### config.mk
export PLATFORM = asap7
export DESIGN_NAME = jtag_tap_controller_flat
export DESIGN_NICKNAME = d
export VERILOG_FILES = /design/src/rtl/jtag_pkg.sv /design/src/rtl/jtag_tap_controller_if.sv /design/src/rtl/jtag_tap_fsm.sv /design/src/rtl/jtag_tap_controller.sv /design/src/flat_wrapper.sv
export SDC_FILE = /design/constraint.sdc
export NUM_CORES = 1
export LEC_CHECK = 0
export ABC_AREA = 1
export BUFFER_PORTS_ARGS = -buffer_cell BUFx2_ASAP7_75t_R
export CAP_MARGIN = 10
export CORE_MARGIN = 2
export CORE_UTILIZATION = 62
export CORNER = BC
export CTS_CLUSTER_SIZE = 16
export DETAILED_ROUTE_END_ITERATION = 7
export PLACE_DENSITY = 0.82
export SLEW_MARGIN = 40
export SYNTH_ARGS = -nofsm -noshare
export SYNTH_HDL_FRONTEND = slang
export SYNTH_SLANG_ARGS = --single-unit
### constraint.sdc
# times in ps, capacitances in fF
create_clock -name tck -period 385 [get_ports tck]
set_clock_uncertainty 5 [all_clocks]
set_input_delay 77 -clock tck [delete_from_list [all_inputs] [get_ports tck]]
set_output_delay 77 -clock tck [all_outputs]
set_load 5 [all_outputs]
### src/rtl/jtag_pkg.sv
// Shared JTAG TAP types: 16-state tap_state_t, instruction codes, IR width.
// JTAG_USERCODE_EN enables the optional USERCODE instruction (code 1000).
package jtag_pkg;

  localparam int IR_WIDTH_DEF = 4;

  localparam logic [3:0] INSTR_EXTEST         = 4'b0000;
  localparam logic [3:0] INSTR_IDCODE         = 4'b0001;
  localparam logic [3:0] INSTR_SAMPLE_PRELOAD = 4'b0010;
  localparam logic [3:0] INSTR_USERCODE       = 4'b1000;
  localparam logic [3:0] INSTR_BYPASS         = 4'b1111;

  typedef enum logic [3:0] {
    EXIT2_DR         = 4'h0,
    EXIT1_DR         = 4'h1,
    SHIFT_DR         = 4'h2,
    PAUSE_DR         = 4'h3,
    SELECT_IR_SCAN   = 4'h4,
    UPDATE_DR        = 4'h5,
    CAPTURE_DR       = 4'h6,
    SELECT_DR_SCAN   = 4'h7,
    EXIT2_IR         = 4'h8,
    EXIT1_IR         = 4'h9,
    SHIFT_IR         = 4'hA,
    PAUSE_IR         = 4'hB,
    RUN_TEST_IDLE    = 4'hC,
    UPDATE_IR        = 4'hD,
    CAPTURE_IR       = 4'hE,
    TEST_LOGIC_RESET = 4'hF
  } tap_state_t;

endpackage

### src/rtl/jtag_tap_controller_if.sv
// Boundary-scan chain bundle between the TAP and the downstream BSR.
// master = TAP side, slave = BSR side.
interface jtag_tap_controller_if;

  logic bsr_tdo;
  logic bsr_capture;
  logic bsr_shift;
  logic bsr_update;
  logic extest;

  modport master (
    input  bsr_tdo,
    output bsr_capture,
    output bsr_shift,
    output bsr_update,
    output extest
  );

  modport slave (
    output bsr_tdo,
    input  bsr_capture,
    input  bsr_shift,
    input  bsr_update,
    input  extest
  );

endinterface

### src/rtl/jtag_tap_fsm.sv
// 1149.1 TAP state machine: state register, next-state logic and
// decoded capture/shift/update flags for the IR and DR paths.
module jtag_tap_fsm
  import jtag_pkg::*;
(
  input  logic       tck,
  input  logic       trst,
  input  logic       tms,
  output tap_state_t state,
  output logic       capture_ir,
  output logic       shift_ir,
  output logic       update_ir,
  output logic       capture_dr,
  output logic       shift_dr,
  output logic       update_dr
);

  tap_state_t nxt;

  // State register, advanced on tck rising edge.
  always_ff @(posedge tck or negedge trst) begin
    if (!trst) state <= TEST_LOGIC_RESET;
    else       state <= nxt;
  end

  // Next state from current state and tms.
  always_comb begin
    nxt = state;
    unique case (state)
      TEST_LOGIC_RESET: nxt = tms ? TEST_LOGIC_RESET : RUN_TEST_IDLE;
      RUN_TEST_IDLE:    nxt = tms ? SELECT_DR_SCAN : RUN_TEST_IDLE;
      SELECT_DR_SCAN:   nxt = tms ? SELECT_IR_SCAN : CAPTURE_DR;
      CAPTURE_DR:       nxt = tms ? EXIT1_DR : SHIFT_DR;
      SHIFT_DR:         nxt = tms ? EXIT1_DR : SHIFT_DR;
      EXIT1_DR:         nxt = tms ? UPDATE_DR : PAUSE_DR;
      PAUSE_DR:         nxt = tms ? EXIT2_DR : PAUSE_DR;
      EXIT2_DR:         nxt = tms ? UPDATE_DR : SHIFT_DR;
      UPDATE_DR:        nxt = tms ? SELECT_DR_SCAN : RUN_TEST_IDLE;
      SELECT_IR_SCAN:   nxt = tms ? TEST_LOGIC_RESET : CAPTURE_IR;
      CAPTURE_IR:       nxt = tms ? EXIT1_IR : SHIFT_IR;
      SHIFT_IR:         nxt = tms ? EXIT1_IR : SHIFT_IR;
      EXIT1_IR:         nxt = tms ? UPDATE_IR : PAUSE_IR;
      PAUSE_IR:         nxt = tms ? EXIT2_IR : PAUSE_IR;
      EXIT2_IR:         nxt = tms ? UPDATE_IR : SHIFT_IR;
      UPDATE_IR:        nxt = tms ? SELECT_DR_SCAN : RUN_TEST_IDLE;
    endcase
  end

  // Decoded per-state strobes.
  always_comb begin
    capture_ir = (state == CAPTURE_IR);
    shift_ir   = (state == SHIFT_IR);
    update_ir  = (state == UPDATE_IR);
    capture_dr = (state == CAPTURE_DR);
    shift_dr   = (state == SHIFT_DR);
    update_dr  = (state == UPDATE_DR);
  end

endmodule

### src/rtl/jtag_tap_controller.sv
// JTAG TAP front end: IR, BYPASS/IDCODE data registers, BSR strobes, tdo mux.
// Define JTAG_USERCODE_EN to add the USERCODE instruction and register.
module jtag_tap_controller
  import jtag_pkg::*;
#(
  parameter int          IR_WIDTH     = IR_WIDTH_DEF,
  parameter logic [31:0] IDCODE_VAL   = 32'h1000_0CFD
`ifdef JTAG_USERCODE_EN
  ,
  parameter logic [31:0] USERCODE_VAL = 32'h0000_0000
`endif
) (
  input  logic tck,
  input  logic trst,
  input  logic tms,
  input  logic tdi,
  output logic tdo,
  output logic tdo_en,
  output logic tap_reset,
  jtag_tap_controller_if.master bsr
);

  localparam logic [IR_WIDTH-1:0] IR_EXT = IR_WIDTH'(INSTR_EXTEST);
  localparam logic [IR_WIDTH-1:0] IR_IDC = IR_WIDTH'(INSTR_IDCODE);
  localparam logic [IR_WIDTH-1:0] IR_SMP = IR_WIDTH'(INSTR_SAMPLE_PRELOAD);
  localparam logic [IR_WIDTH-1:0] IR_CAP = IR_WIDTH'(2'b01);
  localparam logic [31:0] IDC_CAP = IDCODE_VAL | 32'h1;

  tap_state_t state;
  logic capture_ir, shift_ir, update_ir;
  logic capture_dr, shift_dr, update_dr;

  jtag_tap_fsm u_fsm (
    .tck        (tck),
    .trst       (trst),
    .tms        (tms),
    .state      (state),
    .capture_ir (capture_ir),
    .shift_ir   (shift_ir),
    .update_ir  (update_ir),
    .capture_dr (capture_dr),
    .shift_dr   (shift_dr),
    .update_dr  (update_dr)
  );

  logic [IR_WIDTH-1:0] ir_shift;
  logic [IR_WIDTH-1:0] instr;
  logic                bypass;
  logic [31:0]         idcode;

  logic sel_ext, sel_smp, sel_idc, sel_bsr, sel_usr;
  logic dr_lsb;

  assign tap_reset = (state == TEST_LOGIC_RESET);

  // IR shift register: capture 0..01, shift right with tdi into MSB.
  always_ff @(posedge tck or negedge trst) begin
    if (!trst) begin
      ir_shift <= '0;
    end else if (capture_ir) begin
      ir_shift <= IR_CAP;
    end else if (shift_ir) begin
      ir_shift <= {tdi, ir_shift[IR_WIDTH-1:1]};
    end
  end

  // Instruction latches on falling edge of Update-IR; TLR forces IDCODE.
  always_ff @(negedge tck or negedge trst) begin
    if (!trst) begin
      instr <= IR_IDC;
    end else if (tap_reset) begin
      instr <= IR_IDC;
    end else if (update_ir) begin
      instr <= ir_shift;
    end
  end

  // Instruction decode; undefined codes fall through to BYPASS.
  always_comb begin
    sel_ext = 1'b0;
    sel_smp = 1'b0;
    sel_idc = 1'b0;
    sel_usr = 1'b0;
    unique case (1'b1)
      (instr == IR_EXT): sel_ext = 1'b1;
      (instr == IR_SMP): sel_smp = 1'b1;
      (instr == IR_IDC): sel_idc = 1'b1;
`ifdef JTAG_USERCODE_EN
      (instr == IR_WIDTH'(INSTR_USERCODE)): sel_usr = 1'b1;
`endif
      default: ;
    endcase
  end

  assign sel_bsr = sel_ext | sel_smp;

  // Bypass bit: capture 0, shift tdi.
  always_ff @(posedge tck or negedge trst) begin
    if (!trst) begin
      bypass <= 1'b0;
    end else if (!sel_bsr && !sel_idc && !sel_usr) begin
      if (capture_dr)    bypass <= 1'b0;
      else if (shift_dr) bypass <= tdi;
    end
  end

  // IDCODE register: capture device ID, shift right with tdi into bit 31.
  always_ff @(posedge tck or negedge trst) begin
    if (!trst) begin
      idcode <= '0;
    end else if (sel_idc) begin
      if (capture_dr)    idcode <= IDC_CAP;
      else if (shift_dr) idcode <= {tdi, idcode[31:1]};
    end
  end

`ifdef JTAG_USERCODE_EN
  logic [31:0] usercode;

  // USERCODE register: capture USERCODE_VAL, shift like IDCODE.
  always_ff @(posedge tck or negedge trst) begin
    if (!trst) begin
      usercode <= '0;
    end else if (sel_usr) begin
      if (capture_dr)    usercode <= USERCODE_VAL;
      else if (shift_dr) usercode <= {tdi, usercode[31:1]};
    end
  end
`endif

  // Serial return of the selected data register.
  always_comb begin
    dr_lsb = bypass;
    unique case (1'b1)
      sel_bsr: dr_lsb = bsr.bsr_tdo;
      sel_idc: dr_lsb = idcode[0];
`ifdef JTAG_USERCODE_EN
      sel_usr: dr_lsb = usercode[0];
`endif
      default: ;
    endcase
  end

  // tdo and tdo_en registered on the falling edge.
  always_ff @(negedge tck or negedge trst) begin
    if (!trst) begin
      tdo    <= 1'b0;
      tdo_en <= 1'b0;
    end else begin
      tdo_en <= shift_ir | shift_dr;
      if (shift_ir)      tdo <= ir_shift[0];
      else if (shift_dr) tdo <= dr_lsb;
      else               tdo <= 1'b0;
    end
  end

  // BSR strobes straight from state so trst drops them at once.
  always_comb begin
    bsr.bsr_capture = capture_dr & sel_bsr;
    bsr.bsr_shift   = shift_dr & sel_bsr;
    bsr.bsr_update  = update_dr & sel_bsr;
    bsr.extest      = sel_ext;
  end

endmodule

### src/flat_wrapper.sv
// flat-port wrapper written by rule: the top's interface ports become plain ports
module jtag_tap_controller_flat import jtag_pkg::*;
#(
  parameter int          IR_WIDTH     = IR_WIDTH_DEF,
  parameter logic [31:0] IDCODE_VAL   = 32'h1000_0CFD

)
  (tck, trst, tms, tdi, tdo, tdo_en, tap_reset, bsr_bsr_tdo, bsr_bsr_capture, bsr_bsr_shift, bsr_bsr_update, bsr_extest);
  jtag_tap_controller_if bsr_i ();
  input  logic tck;
  input  logic trst;
  input  logic tms;
  input  logic tdi;
  output logic tdo;
  output logic tdo_en;
  output logic tap_reset;
  input wire logic [$bits(bsr_i.bsr_tdo)-1:0] bsr_bsr_tdo;
  output wire logic [$bits(bsr_i.bsr_capture)-1:0] bsr_bsr_capture;
  output wire logic [$bits(bsr_i.bsr_shift)-1:0] bsr_bsr_shift;
  output wire logic [$bits(bsr_i.bsr_update)-1:0] bsr_bsr_update;
  output wire logic [$bits(bsr_i.extest)-1:0] bsr_extest;
  assign bsr_i.bsr_tdo = bsr_bsr_tdo;
  assign bsr_bsr_capture = bsr_i.bsr_capture;
  assign bsr_bsr_shift = bsr_i.bsr_shift;
  assign bsr_bsr_update = bsr_i.bsr_update;
  assign bsr_extest = bsr_i.extest;
  jtag_tap_controller #(.IR_WIDTH(IR_WIDTH), .IDCODE_VAL(IDCODE_VAL)) u_core (.tck(tck), .trst(trst), .tms(tms), .tdi(tdi), .tdo(tdo), .tdo_en(tdo_en), .tap_reset(tap_reset), .bsr(bsr_i));
endmodule
======== Word level (Yosys, flattened, before mapping) ========
Cells that the tools add are included.
word-level totals
  flip-flop bits (word level) ............. 47
  bits of input ports ..................... 5
  logic and storage cells ................. 69
  output and inout bits ................... 7
cells by class
  mux-type cells .......................... 27
  eq/ne operators ......................... 17
  reduce and logical (&&, ||, !) cells .... 13
  bitwise logic cells ..................... 5
operators with widths
  cell                                            count
  two-way mux 32 bit                              2
  case mux 4 bit (12 select lines)                1
  == test 4 bit (second input constant)           8
  two-way mux 4 bit                               5
  == test 4 x 3 -> 1 bit (second input constant)  4
  == test 4 x 2 -> 1 bit (second input constant)  3
  two-way mux 2 bit                               6
  two-way mux 3 bit                               4
  == test 4 x 1 -> 1 bit (second input constant)  2
  logical NOT 4 bit                               2
  two-way mux 1 bit                               8
  nonzero test 2 bit                              3
  AND reduction 2 bit                             2
  OR reduction 2 bit                              2
  bitwise AND 1 bit                               3
  OR reduction 3 bit                              1
  logical NOT 1 bit                               2
  bitwise OR 1 bit                                2
  case mux 1 bit (2 select lines)                 1
  logical AND 1 bit                               1

======== Depth between registers and ports, before layout ========
Gate-level depths: netlist (run 1).
  depth after elaboration ................. 6
  depth in mapped cells ................... 7
  depth with buffers taken out ............ 6

======== Cells and area by module ========
Synthesis (run 1) repeated with hierarchy kept, for this count alone.
unflattened totals
  cells, all modules ...................... 250
  area total of the unflattened synthesis .. 36.858 sq um
by module, submodules not included
  module               seq. area each (sq um)  cells each  area an instance (sq um)  times used
  jtag_tap_controller  16.300                  209         31.580                    1
  jtag_tap_fsm         1.516                   41          5.278                     1

==> impl_metrics.yaml, run 1 <==
finish:
  final_area_um2: 38.4
  drive_gt1_share_pct: 21.3
  final_core_util_pct: 76.2
  final_cell_mix: "47 x DFFASRHQNx1, 47 x TIEHIx1, 32 x INVx1"
  syn2layout_area_growth_pct: 18.3
  diodes: 0
  stdcell_count: 334
  nets: 286
worst_setup_path:
  cp-start-kind: "flop"
  crit_type: "reg2out"
  crit_path_max_fanout: 5
  required_ps: 303
  crit_arrival_ps: 362
  reg2reg_depth: 6
  end_kind: "output port"
cts:
  cts-root-buf: "BUFx2"
  numCtsBuffers: 5
  worstSkewPairLatency_ps: 51
  htree_levels: 2
  clk_path_buf_depth: 2
  cts_tree: "done"
  hold_buffers: 0
  clk_pin_slew_ps: 31
  clock-sinks: 47
run_status:
  violations: "negative setup slack"
  outcome: "finished, violations left"
min_path:
  hold_depth: 1
  min_path_type: "reg2reg"
global_route:
  grt-ovfl-total: 0
  m4_usage_pct: 2.12
  gr-usage-all-layers_pct: 4.99
  first_global_vias: 1861
  top_usage_layer: "M2"
  use_m3_pct: 9.99
  m2_usage_pct: 10.6
  grt_first_pass_wirelength_um: 831
  grt_max_degree: 35
sta:
  maxSlewViolCount: 0
  setup_viol: 6
  worstMarginPinSlew_ps: 103
  rsz0062_at_grt: "true"
  finalHoldViolCount: 0
  maxSlewHeadroom_pct: 67.8
  setup_slack_ps: -58.9
  tns_ps: -237
routing:
  dr_wl_m4_um: 47
  drcViolationCount: 0
  wire_per_inst_um: 1.46
  via_count: 2029
  wl_m3_um: 263
  drt_wl_total_um: 488
  wl_m2_um: 163
  drt_iter0_drc: 52
  vias_per_cell: 6.07
  ant_nets: 0
  first_pass_iters: 4
floorplanning:
  design.core.area_um2: 50.4
  ios: 12
  start_util_pct: 64.5
  die_y_um: 11.2
  die_w_um: 11.2
  fp-row-count: 26
  die_area_um2: 126
synth:
  syn_area_um2: 32.5
  synth_compound_area_share_pct: 21.9
  synth_comb_area_leader: "compound AO/OA/AOI/OAI gates"
  synth_cell_types: 27
  synthCells: 206
  synth-seq-cells: 47
  syn_area_per_cell_um2: 0.158
  ys_warn_count: 1
  ys_seq_area_share_pct: 54.8
  synthAdderAreaFrac_pct: 0
  synthSimpleGateAreaFrac_pct: 14.8
  synth-xor-area-share_pct: 0
placed_design:
  dpl_worst_slack_ps: -10.1
  port_buffers: 11
  hpwlAfterDp_um: 362
  dp.cells: 314
  placed_area_um2: 36.4
  gp_congestion: 0.542
power_and_ir_drop:
  leakage_nw: 18.5
  ir_drop_mv: 4.15
  powerDensity_nw_per_um2: 18900
run:
  cap_violations: 0
[where the power goes]
part           switching [W]  internal (W)  total [W]
logic               0.000188      0.000136   0.000324
clock network      0.0000638     0.0000626   0.000126
registers          0.0000486      0.000228   0.000276
total               0.000300      0.000426   0.000726
[worst paths after layout]
| check | endpoint | slack (ps) | start |
|---|---|---|---|
| min in group asynchronous | u_core.idcode[0]$_DFFE_PN0P_ | 30 | trst |
| min reg2reg | u_core.idcode[17]$_DFFE_PN0P_ | 30 | u_core.idcode[18]$_DFFE_PN0P_ |
| max reg2reg | u_core.idcode[18]$_DFFE_PN0P_ | 6 | u_core.instr[2]$_DFFE_NN0P_ |
| min | u_core.idcode[17]$_DFFE_PN0P_ | 30 | u_core.idcode[18]$_DFFE_PN0P_ |
| max | bsr_bsr_capture | -59 | u_core.instr[2]$_DFFE_NN0P_ |
| max in group asynchronous | u_core.instr[0]$_DFFE_NN1P_ | 125 | trst |
[per-stage QoR]
stage                     power (W)  hold WS [ps]
after detailed placement   0.000597          32.7
final                      0.000726          29.8
after floorplan            0.000572          31.8
after global routing       0.000752          28.7
after CTS                  0.000720          30.3
after global placement     0.000593          32.4
[cells in the mapped netlist]
cell	number	share of area (%)
OA21x2	12	3.8
AND3x1	6	1.6
NAND3x1	1	0.49
OR4x1	1	0.31
OAI22x1	1	0.45
NAND2x1	22	5.9
BUFx3	1	0.27
INVx1	27	3.6
OAI21x1	23	8.3
NAND2x2	2	0.90
AND2x4	2	0.90
AO32x1	6	2.2
AO21x1	23	6.2
NOR2x2	1	0.45
AND2x2	3	0.81
AND4x1	2	0.63
INVx2	1	0.18
TIEHIx1	1	0.13
BUFx4f	2	0.72
INVx4	1	0.27
OR5x1	1	0.36
DFFASRHQNx1	47	55
BUFx2	3	0.67
BUFx12f	1	0.81
NOR2x1	9	2.4
AOI21x1	3	1.1
BUFx6f	4	1.8
[sequential cells by signal, summed over array words and instances, names as in the netlist]
register            cells
u_core.tdo_en           1
u_core.ir_shift         4
u_core.u_fsm.state      4
u_core.instr            4
u_core.tdo              1
u_core.idcode          32
u_core.bypass           1
[critical path, cell delays in order, from the launching register on]
cell and delay [ps]:
DFFASRHQNx1 45, NAND2x1 11, NOR2x1 18, AND4x2 29
BUFx6f 15
[cell families (layout without fill, tap and decap cells)]
logic type | Yosys count | in the layout
compound gates | 68 | 68
flops | 47 | 47
simple gates | 50 | 50
other cells | 1 | 47
buf+inv | 40 | 70
[metal layers]
layer / share of wire [%] / vias to the layer above
M1: - / 776
M2: 33 / 1128
M3: 54 / 105
M4: 9.6 / 18
M5: 2.7 / 2
M6: 0 / 0
M7: 0 / -
[final cells by class]
type	count	area (µm²)
Sequential cell	47	17.8
Fill cell	266	12.0
Timing Repair Buffer	28	2.61
Tap cell	52	1.52
Clock buffer	8	0.933
Clock inverter	6	0.262
Inverter	28	1.28
Multi-Input combinational cell	118	12.0
Tie cell	47	2.06
[repair_timing]
action,in CTS,in global routing
setup buffers,0,7
pin swaps,4,2
endpoints found under the setup margin,6,16
gates cloned,0,0
resized for setup,12,0
Power figures use the tool's default switching activity.
==> run 2: changes to the inputs <==
--- a/config.mk
+++ b/config.mk
@@ -8,6 +8,7 @@
 export ABC_AREA = 1
 export BUFFER_PORTS_ARGS = -buffer_cell BUFx2_ASAP7_75t_R
 export CAP_MARGIN = 10
+export CORE_ASPECT_RATIO = 0.9
 export CORE_MARGIN = 2
 export CORE_UTILIZATION = 62
 export CORNER = BC
==> run 2 against run 1 <==
  * Core utilization rose by 0.85 points
  * Clock-buffer cell count did not move
  * Via count is 1.7% lower
  * Design area down 1.7%
  * The flow still finishes with violations (negative setup slack)
  * First-iteration DRC count is 15% lower
  * Non-clock buffer count shrank 4
  * Sequential cell count stayed put
  * Global-route usage decreased by 0.23 points
  * Clock power fell by 20%
  * Critical path type unchanged
  * Largest cell class unchanged
  * Worst hold slack worse by 7.7 ps
  * Largest power group unchanged
  * Total power decreased by 3.7%
==> impl_metrics.yaml, run 2 (synthesis results as in run 1) <==
routing:
  wire_per_inst_um: 1.48
  drt_iter0_drc: 44
  via_count: 1995
  drcViolationCount: 0
  first_pass_iters: 3
  ant_nets: 0
  vias_per_cell: 6.12
  drt_wl_total_um: 482
cts:
  clock-sinks: 47
  cts_tree: "done"
  hold_buffers: 0
  worstSkewPairLatency_ps: 49
  cts-root-buf: "BUFx2"
  htree_levels: 2
  numCtsBuffers: 5
  clk_path_buf_depth: 2
  clk_pin_slew_ps: 30
sta:
  tns_ps: -229
  maxSlewViolCount: 0
  rsz0062_at_grt: "true"
  maxSlewHeadroom_pct: 66.9
  worstMarginPinSlew_ps: 106
  setup_slack_ps: -57.3
  finalHoldViolCount: 0
  setup_viol: 6
power_and_ir_drop:
  ir_drop_mv: 4.22
  powerDensity_nw_per_um2: 18500
  p_comb_share_pct: 46.0
  leakage_nw: 17.7
  p_sw_share_pct: 42.6
  p_sw_w: 0.000298
  p_int_w: 0.000401
  clockPowerShare_pct: 14.4
  p_seq_share_pct: 39.5
  report.power.total_w: 0.000699
finish:
  top_register: "u_core.idcode"
  diodes: 0
  final_core_util_pct: 77.1
  syn2layout_area_growth_pct: 16.2
  nets: 282
  fillers: 254
  largest_reg_flops: 32
  drive_gt1_share_pct: 20.1
  stdcell_count: 326
  final_cell_mix: "47 x DFFASRHQNx1, 47 x TIEHIx1, 32 x INVx1"
floorplanning:
  start_util_pct: 66.3
  die_area_um2: 126
  fp-row-count: 24
  die_w_um: 11.6
  design.core.area_um2: 49.0
  die_y_um: 10.9
  ios: 12
placed_design:
  hpwlAfterDp_um: 356
  gp_congestion: 0.534
  port_buffers: 11
  dp.cells: 311
worst_setup_path:
  reg2reg_depth: 6
  end_kind: "output port"
  required_ps: 303
  crit_type: "reg2out"
  crit_path_max_fanout: 5
  crit_arrival_ps: 360
  cp-start-kind: "flop"
min_path:
  min_path_type: "in2async"
global_route:
  grt_max_degree: 26
  grt-ovfl-total: 0
  grt_first_pass_wirelength_um: 814
  first_global_vias: 1850
  gr-usage-all-layers_pct: 4.76
run_status:
  outcome: "finished, violations left"
  violations: "negative setup slack"
run:
  cap_violations: 0
## run 2: cell types whose count changed in the layout (fill, tap and decap cells not counted), sizes merged
cell,delta
BUF,-4
## run 2: routing by layer
metal	wire length (µm)	track usage (%)
M7	0	0
M6	0	0
M5	11	1.37
M4	48	2.26
M3	248	9.41
M2	174	10.2
## run 2: power groups by stage
stage / clock, W / sequential, W / combinational, W
detailed placement: 0.00000539 / 0.000282 / 0.000310
global placement: 0.00000539 / 0.000280 / 0.000306
finish: 0.000101 / 0.000276 / 0.000322
global route: 0.000108 / 0.000280 / 0.000335
floorplan: 0.00000539 / 0.000270 / 0.000297
CTS: 0.000101 / 0.000277 / 0.000321
## run 2: area by class of cell
type                       count  area, µm²  share of cell area [%]
inverter                      28       1.28                    3.40
timing repair buffer          24       2.32                    6.14
sequential                    47       17.8                    47.2
multi-input combinational    118       12.0                    31.7
tie                           47       2.06                    5.44
tap                           48       1.40                    3.71
clock inverter                 6      0.262                   0.695
clock buffer                   8      0.671                    1.78
## run 2: critical path, cell delays in order, from the launching register on
cell,delay [ps]
DFFASRHQNx1,44
NAND2x1,11
NOR2x1,19
AND4x2,29
BUFx6f,15
## run 2: final timing paths
kind / from / to / slack [ps]
max in group asynchronous: trst / u_core.instr[2]$_DFFE_NN0P_ / 122
min in group tck: u_core.idcode[17]$_DFFE_PN0P_ / u_core.idcode[16]$_DFFE_PN0P_ / 30
setup reg to reg: u_core.instr[3]$_DFFE_NN0P_ / u_core.idcode[27]$_DFFE_PN0P_ / 4
setup / recovery: u_core.instr[3]$_DFFE_NN0P_ / bsr_bsr_capture / -57
hold / removal: trst / u_core.ir_shift[3]$_DFFE_PN0P_ / 22
hold reg to reg: u_core.idcode[17]$_DFFE_PN0P_ / u_core.idcode[16]$_DFFE_PN0P_ / 30
## run 2: metrics by stage
stage | setup slack, ps | cell area [µm²] | hold slack (ps)
2_1_floorplan | -2.30 | 34.5 | 31.8
3_3_place_gp | -10.2 | 36.4 | 32.2
3_5_place_dp | -13.7 | 36.4 | 32.7
4_1_cts | -56.9 | 37.8 | 23.0
5_1_grt | -61.8 | 37.8 | 20.3
6_report | -57.3 | 37.8 | 22.2
## run 2: timing repair
action | in CTS | in global routing
resized for setup | 12 | 0
pin swaps | 3 | 2
setup buffers | 2 | 0
setup endpoints to repair | 6 | 6
==> run 3: changes to the inputs <==
--- a/config.mk
+++ b/config.mk
@@ -14,8 +14,10 @@
 export CORNER = BC
 export CTS_CLUSTER_SIZE = 16
 export DETAILED_ROUTE_END_ITERATION = 7
+export GPL_ROUTABILITY_DRIVEN = 1
 export PLACE_DENSITY = 0.82
 export SLEW_MARGIN = 40
 export SYNTH_ARGS = -nofsm -noshare
 export SYNTH_HDL_FRONTEND = slang
 export SYNTH_SLANG_ARGS = --single-unit
+export TNS_END_PERCENT = 30
==> run 3 against run 2 <==
  * The flow still finishes with violations (negative setup slack)
  * Total power decreased by 1.1%
  * Wire length increased by 0.21%
  * Clock-buffer cell count unchanged
  * Non-clock buffer count decreased by 1
  * Register-to-register slack about the same
  * Sequential share of layout area increased by 0.16 points
  * Final cell count decreased by 0.31%
  * Highest routed layer unchanged
  * Critical endpoint is now bsr_bsr_update
  * Setup slack about the same
  * Combinational power decreased by 2%
==> impl_metrics.yaml, run 3 (synthesis results as in run 1) <==
routing:
  wire_per_inst_um: 1.49
  drt_wl_total_um: 483
  vias_per_cell: 6.16
  via_count: 2003
  first_pass_iters: 2
  drcViolationCount: 0
  drt_iter0_drc: 59
  ant_nets: 0
sta:
  maxSlewHeadroom_pct: 67.1
  rsz0062_at_grt: "true"
  setup_slack_ps: -57.3
  setup_viol: 6
  maxSlewViolCount: 0
  worstMarginPinSlew_ps: 105
  whs_ps: 22.4
  finalHoldViolCount: 0
cts:
  cts-root-buf: "BUFx2"
  clk_pin_slew_ps: 29
  clock-sinks: 47
  clk_path_buf_depth: 2
  numCtsBuffers: 5
  hold_buffers: 0
  worstSkewPairLatency_ps: 49
  cts_tree: "done"
  htree_levels: 2
run_status:
  violations: "negative setup slack"
  outcome: "finished, violations left"
power_and_ir_drop:
  p_seq_share_pct: 40.0
  p_comb_share_pct: 45.7
  ir_drop_mv: 4.47
  leakage_nw: 17.5
  p_int_w: 0.000395
  clockPowerShare_pct: 14.3
  powerDensity_nw_per_um2: 18400
  p_sw_w: 0.000297
  p_sw_share_pct: 42.9
worst_setup_path:
  end_kind: "output port"
  crit_buf_inv: 1
  max_stage_delay_ps: 44
  path_cells: "NAND2x1, NOR2x1, AND4x2, BUFx6f"
  crit_path_max_fanout: 5
  cp-start-kind: "flop"
  cp-startpoint: "u_core.instr[3]$_DFFE_NN0P_"
  critPathTopFamily: "simple AND/OR/NAND/NOR gates"
  crit_type: "reg2out"
  r2r-start: "u_core.instr[3]$_DFFE_NN0P_"
  critPathSlowestCell: "DFFASRHQNx1"
  required_ps: 303
  crit_arrival_ps: 360
finish:
  multi_input_area_um2: 12.0
  nets: 281
  ff_latch_area_um2: 17.8
  stdcell_count: 325
  syn2layout_area_growth_pct: 15.8
  final_area_um2: 37.6
  diodes: 0
  top_register: "u_core.idcode"
  drive_gt1_share_pct: 19.9
  largest_reg_flops: 32
  fillers: 248
  final_cell_mix: "47 x DFFASRHQNx1, 47 x TIEHIx1, 32 x INVx1"
global_route:
  first_global_vias: 1872
  grt-ovfl-total: 0
  gr-usage-all-layers_pct: 4.85
  grt_max_degree: 26
  grt_first_pass_wirelength_um: 824
floorplanning:
  ios: 12
  die_w_um: 11.6
  die_area_um2: 126
  die_y_um: 10.9
  start_util_pct: 66.3
  design.core.area_um2: 49.0
  fp-row-count: 24
placed_design:
  dpl_worst_slack_ps: -12.3
  port_buffers: 11
  gp_congestion: 0.542
  dp.cells: 311
  placed_area_um2: 36.4
  hpwlAfterDp_um: 354
min_path:
  min_path_type: "in2async"
run:
  cap_violations: 0
run 3: cell types whose count changed in the layout (fill, tap and decap cells not counted), sizes merged:
| cell | previous run | this run |
|---|---|---|
| BUF | 32 | 31 |
run 3: layer usage:
layer	global-route usage [%]	vias to the layer above	routed length (µm)	share of wire, %
M1	-	766	-	-
M2	10.5	1120	178	37
M3	9.69	103	248	51
M4	2.23	14	46	9.5
M5	1.17	0	9	1.9
M6	0	0	0	0
M7	0	-	0	0
run 3: final timing paths:
path	endpoint	slack, ps	cells past startpoint
max in group asynchronous	u_core.instr[2]$_DFFE_NN0P_	121	2
setup reg to reg	u_core.idcode[19]$_DFFE_PN0P_	4	6
hold / removal	u_core.ir_shift[2]$_DFFE_PN0P_	22	1
min in group tck	u_core.idcode[24]$_DFFE_PN0P_	28	1
setup / recovery	bsr_bsr_update	-57	4
hold reg to reg	u_core.idcode[24]$_DFFE_PN0P_	28	1
run 3: power by group through the flow:
stage          combinational [W]    clock, W  sequential, W
2_1_floorplan           0.000297  0.00000539       0.000270
5_1_grt                 0.000330    0.000106       0.000280
3_3_place_gp            0.000306  0.00000539       0.000280
3_5_place_dp            0.000310  0.00000539       0.000282
6_report                0.000316   0.0000990       0.000277
4_1_cts                 0.000316   0.0000991       0.000276
run 3: area by class of cell:
class / count / area share, %
clock inverter: 6 / 0.697
tap: 48 / 3.72
multi-input combinational: 118 / 31.8
tie: 47 / 5.46
clock buffer: 8 / 1.74
sequential: 47 / 47.3
inverter: 28 / 3.41
timing repair buffer: 23 / 5.85
run 3: per-stage QoR:
stage / utilization [%] / power, W / TNS (ps)
2_1_floorplan: - / 0.000572 / -4.83
3_3_place_gp: 74.4 / 0.000592 / -29.2
3_5_place_dp: 74.4 / 0.000597 / -36.3
4_1_cts: 76.8 / 0.000691 / -223
5_1_grt: 76.8 / 0.000716 / -265
6_report: 76.8 / 0.000692 / -228
run 3: worst register-to-register path: cells and delay by family, from the launching register on:
family                 cells  stage delay [ps]
AOI/OAI and AO/OA          1               11
buffers and inverters      2               45
and+or+nand+nor            3               60
DFF                        1               44
run 3: what timing repair did:
| action | in CTS | in global routing |
|---|---|---|
| endpoints found under the setup margin | 6 | 9 |
| hold endpoints to repair | 0 | 0 |
| resized for setup | 10 | 1 |
| pin swaps | 3 | 0 |
| setup buffers | 1 | 0 |
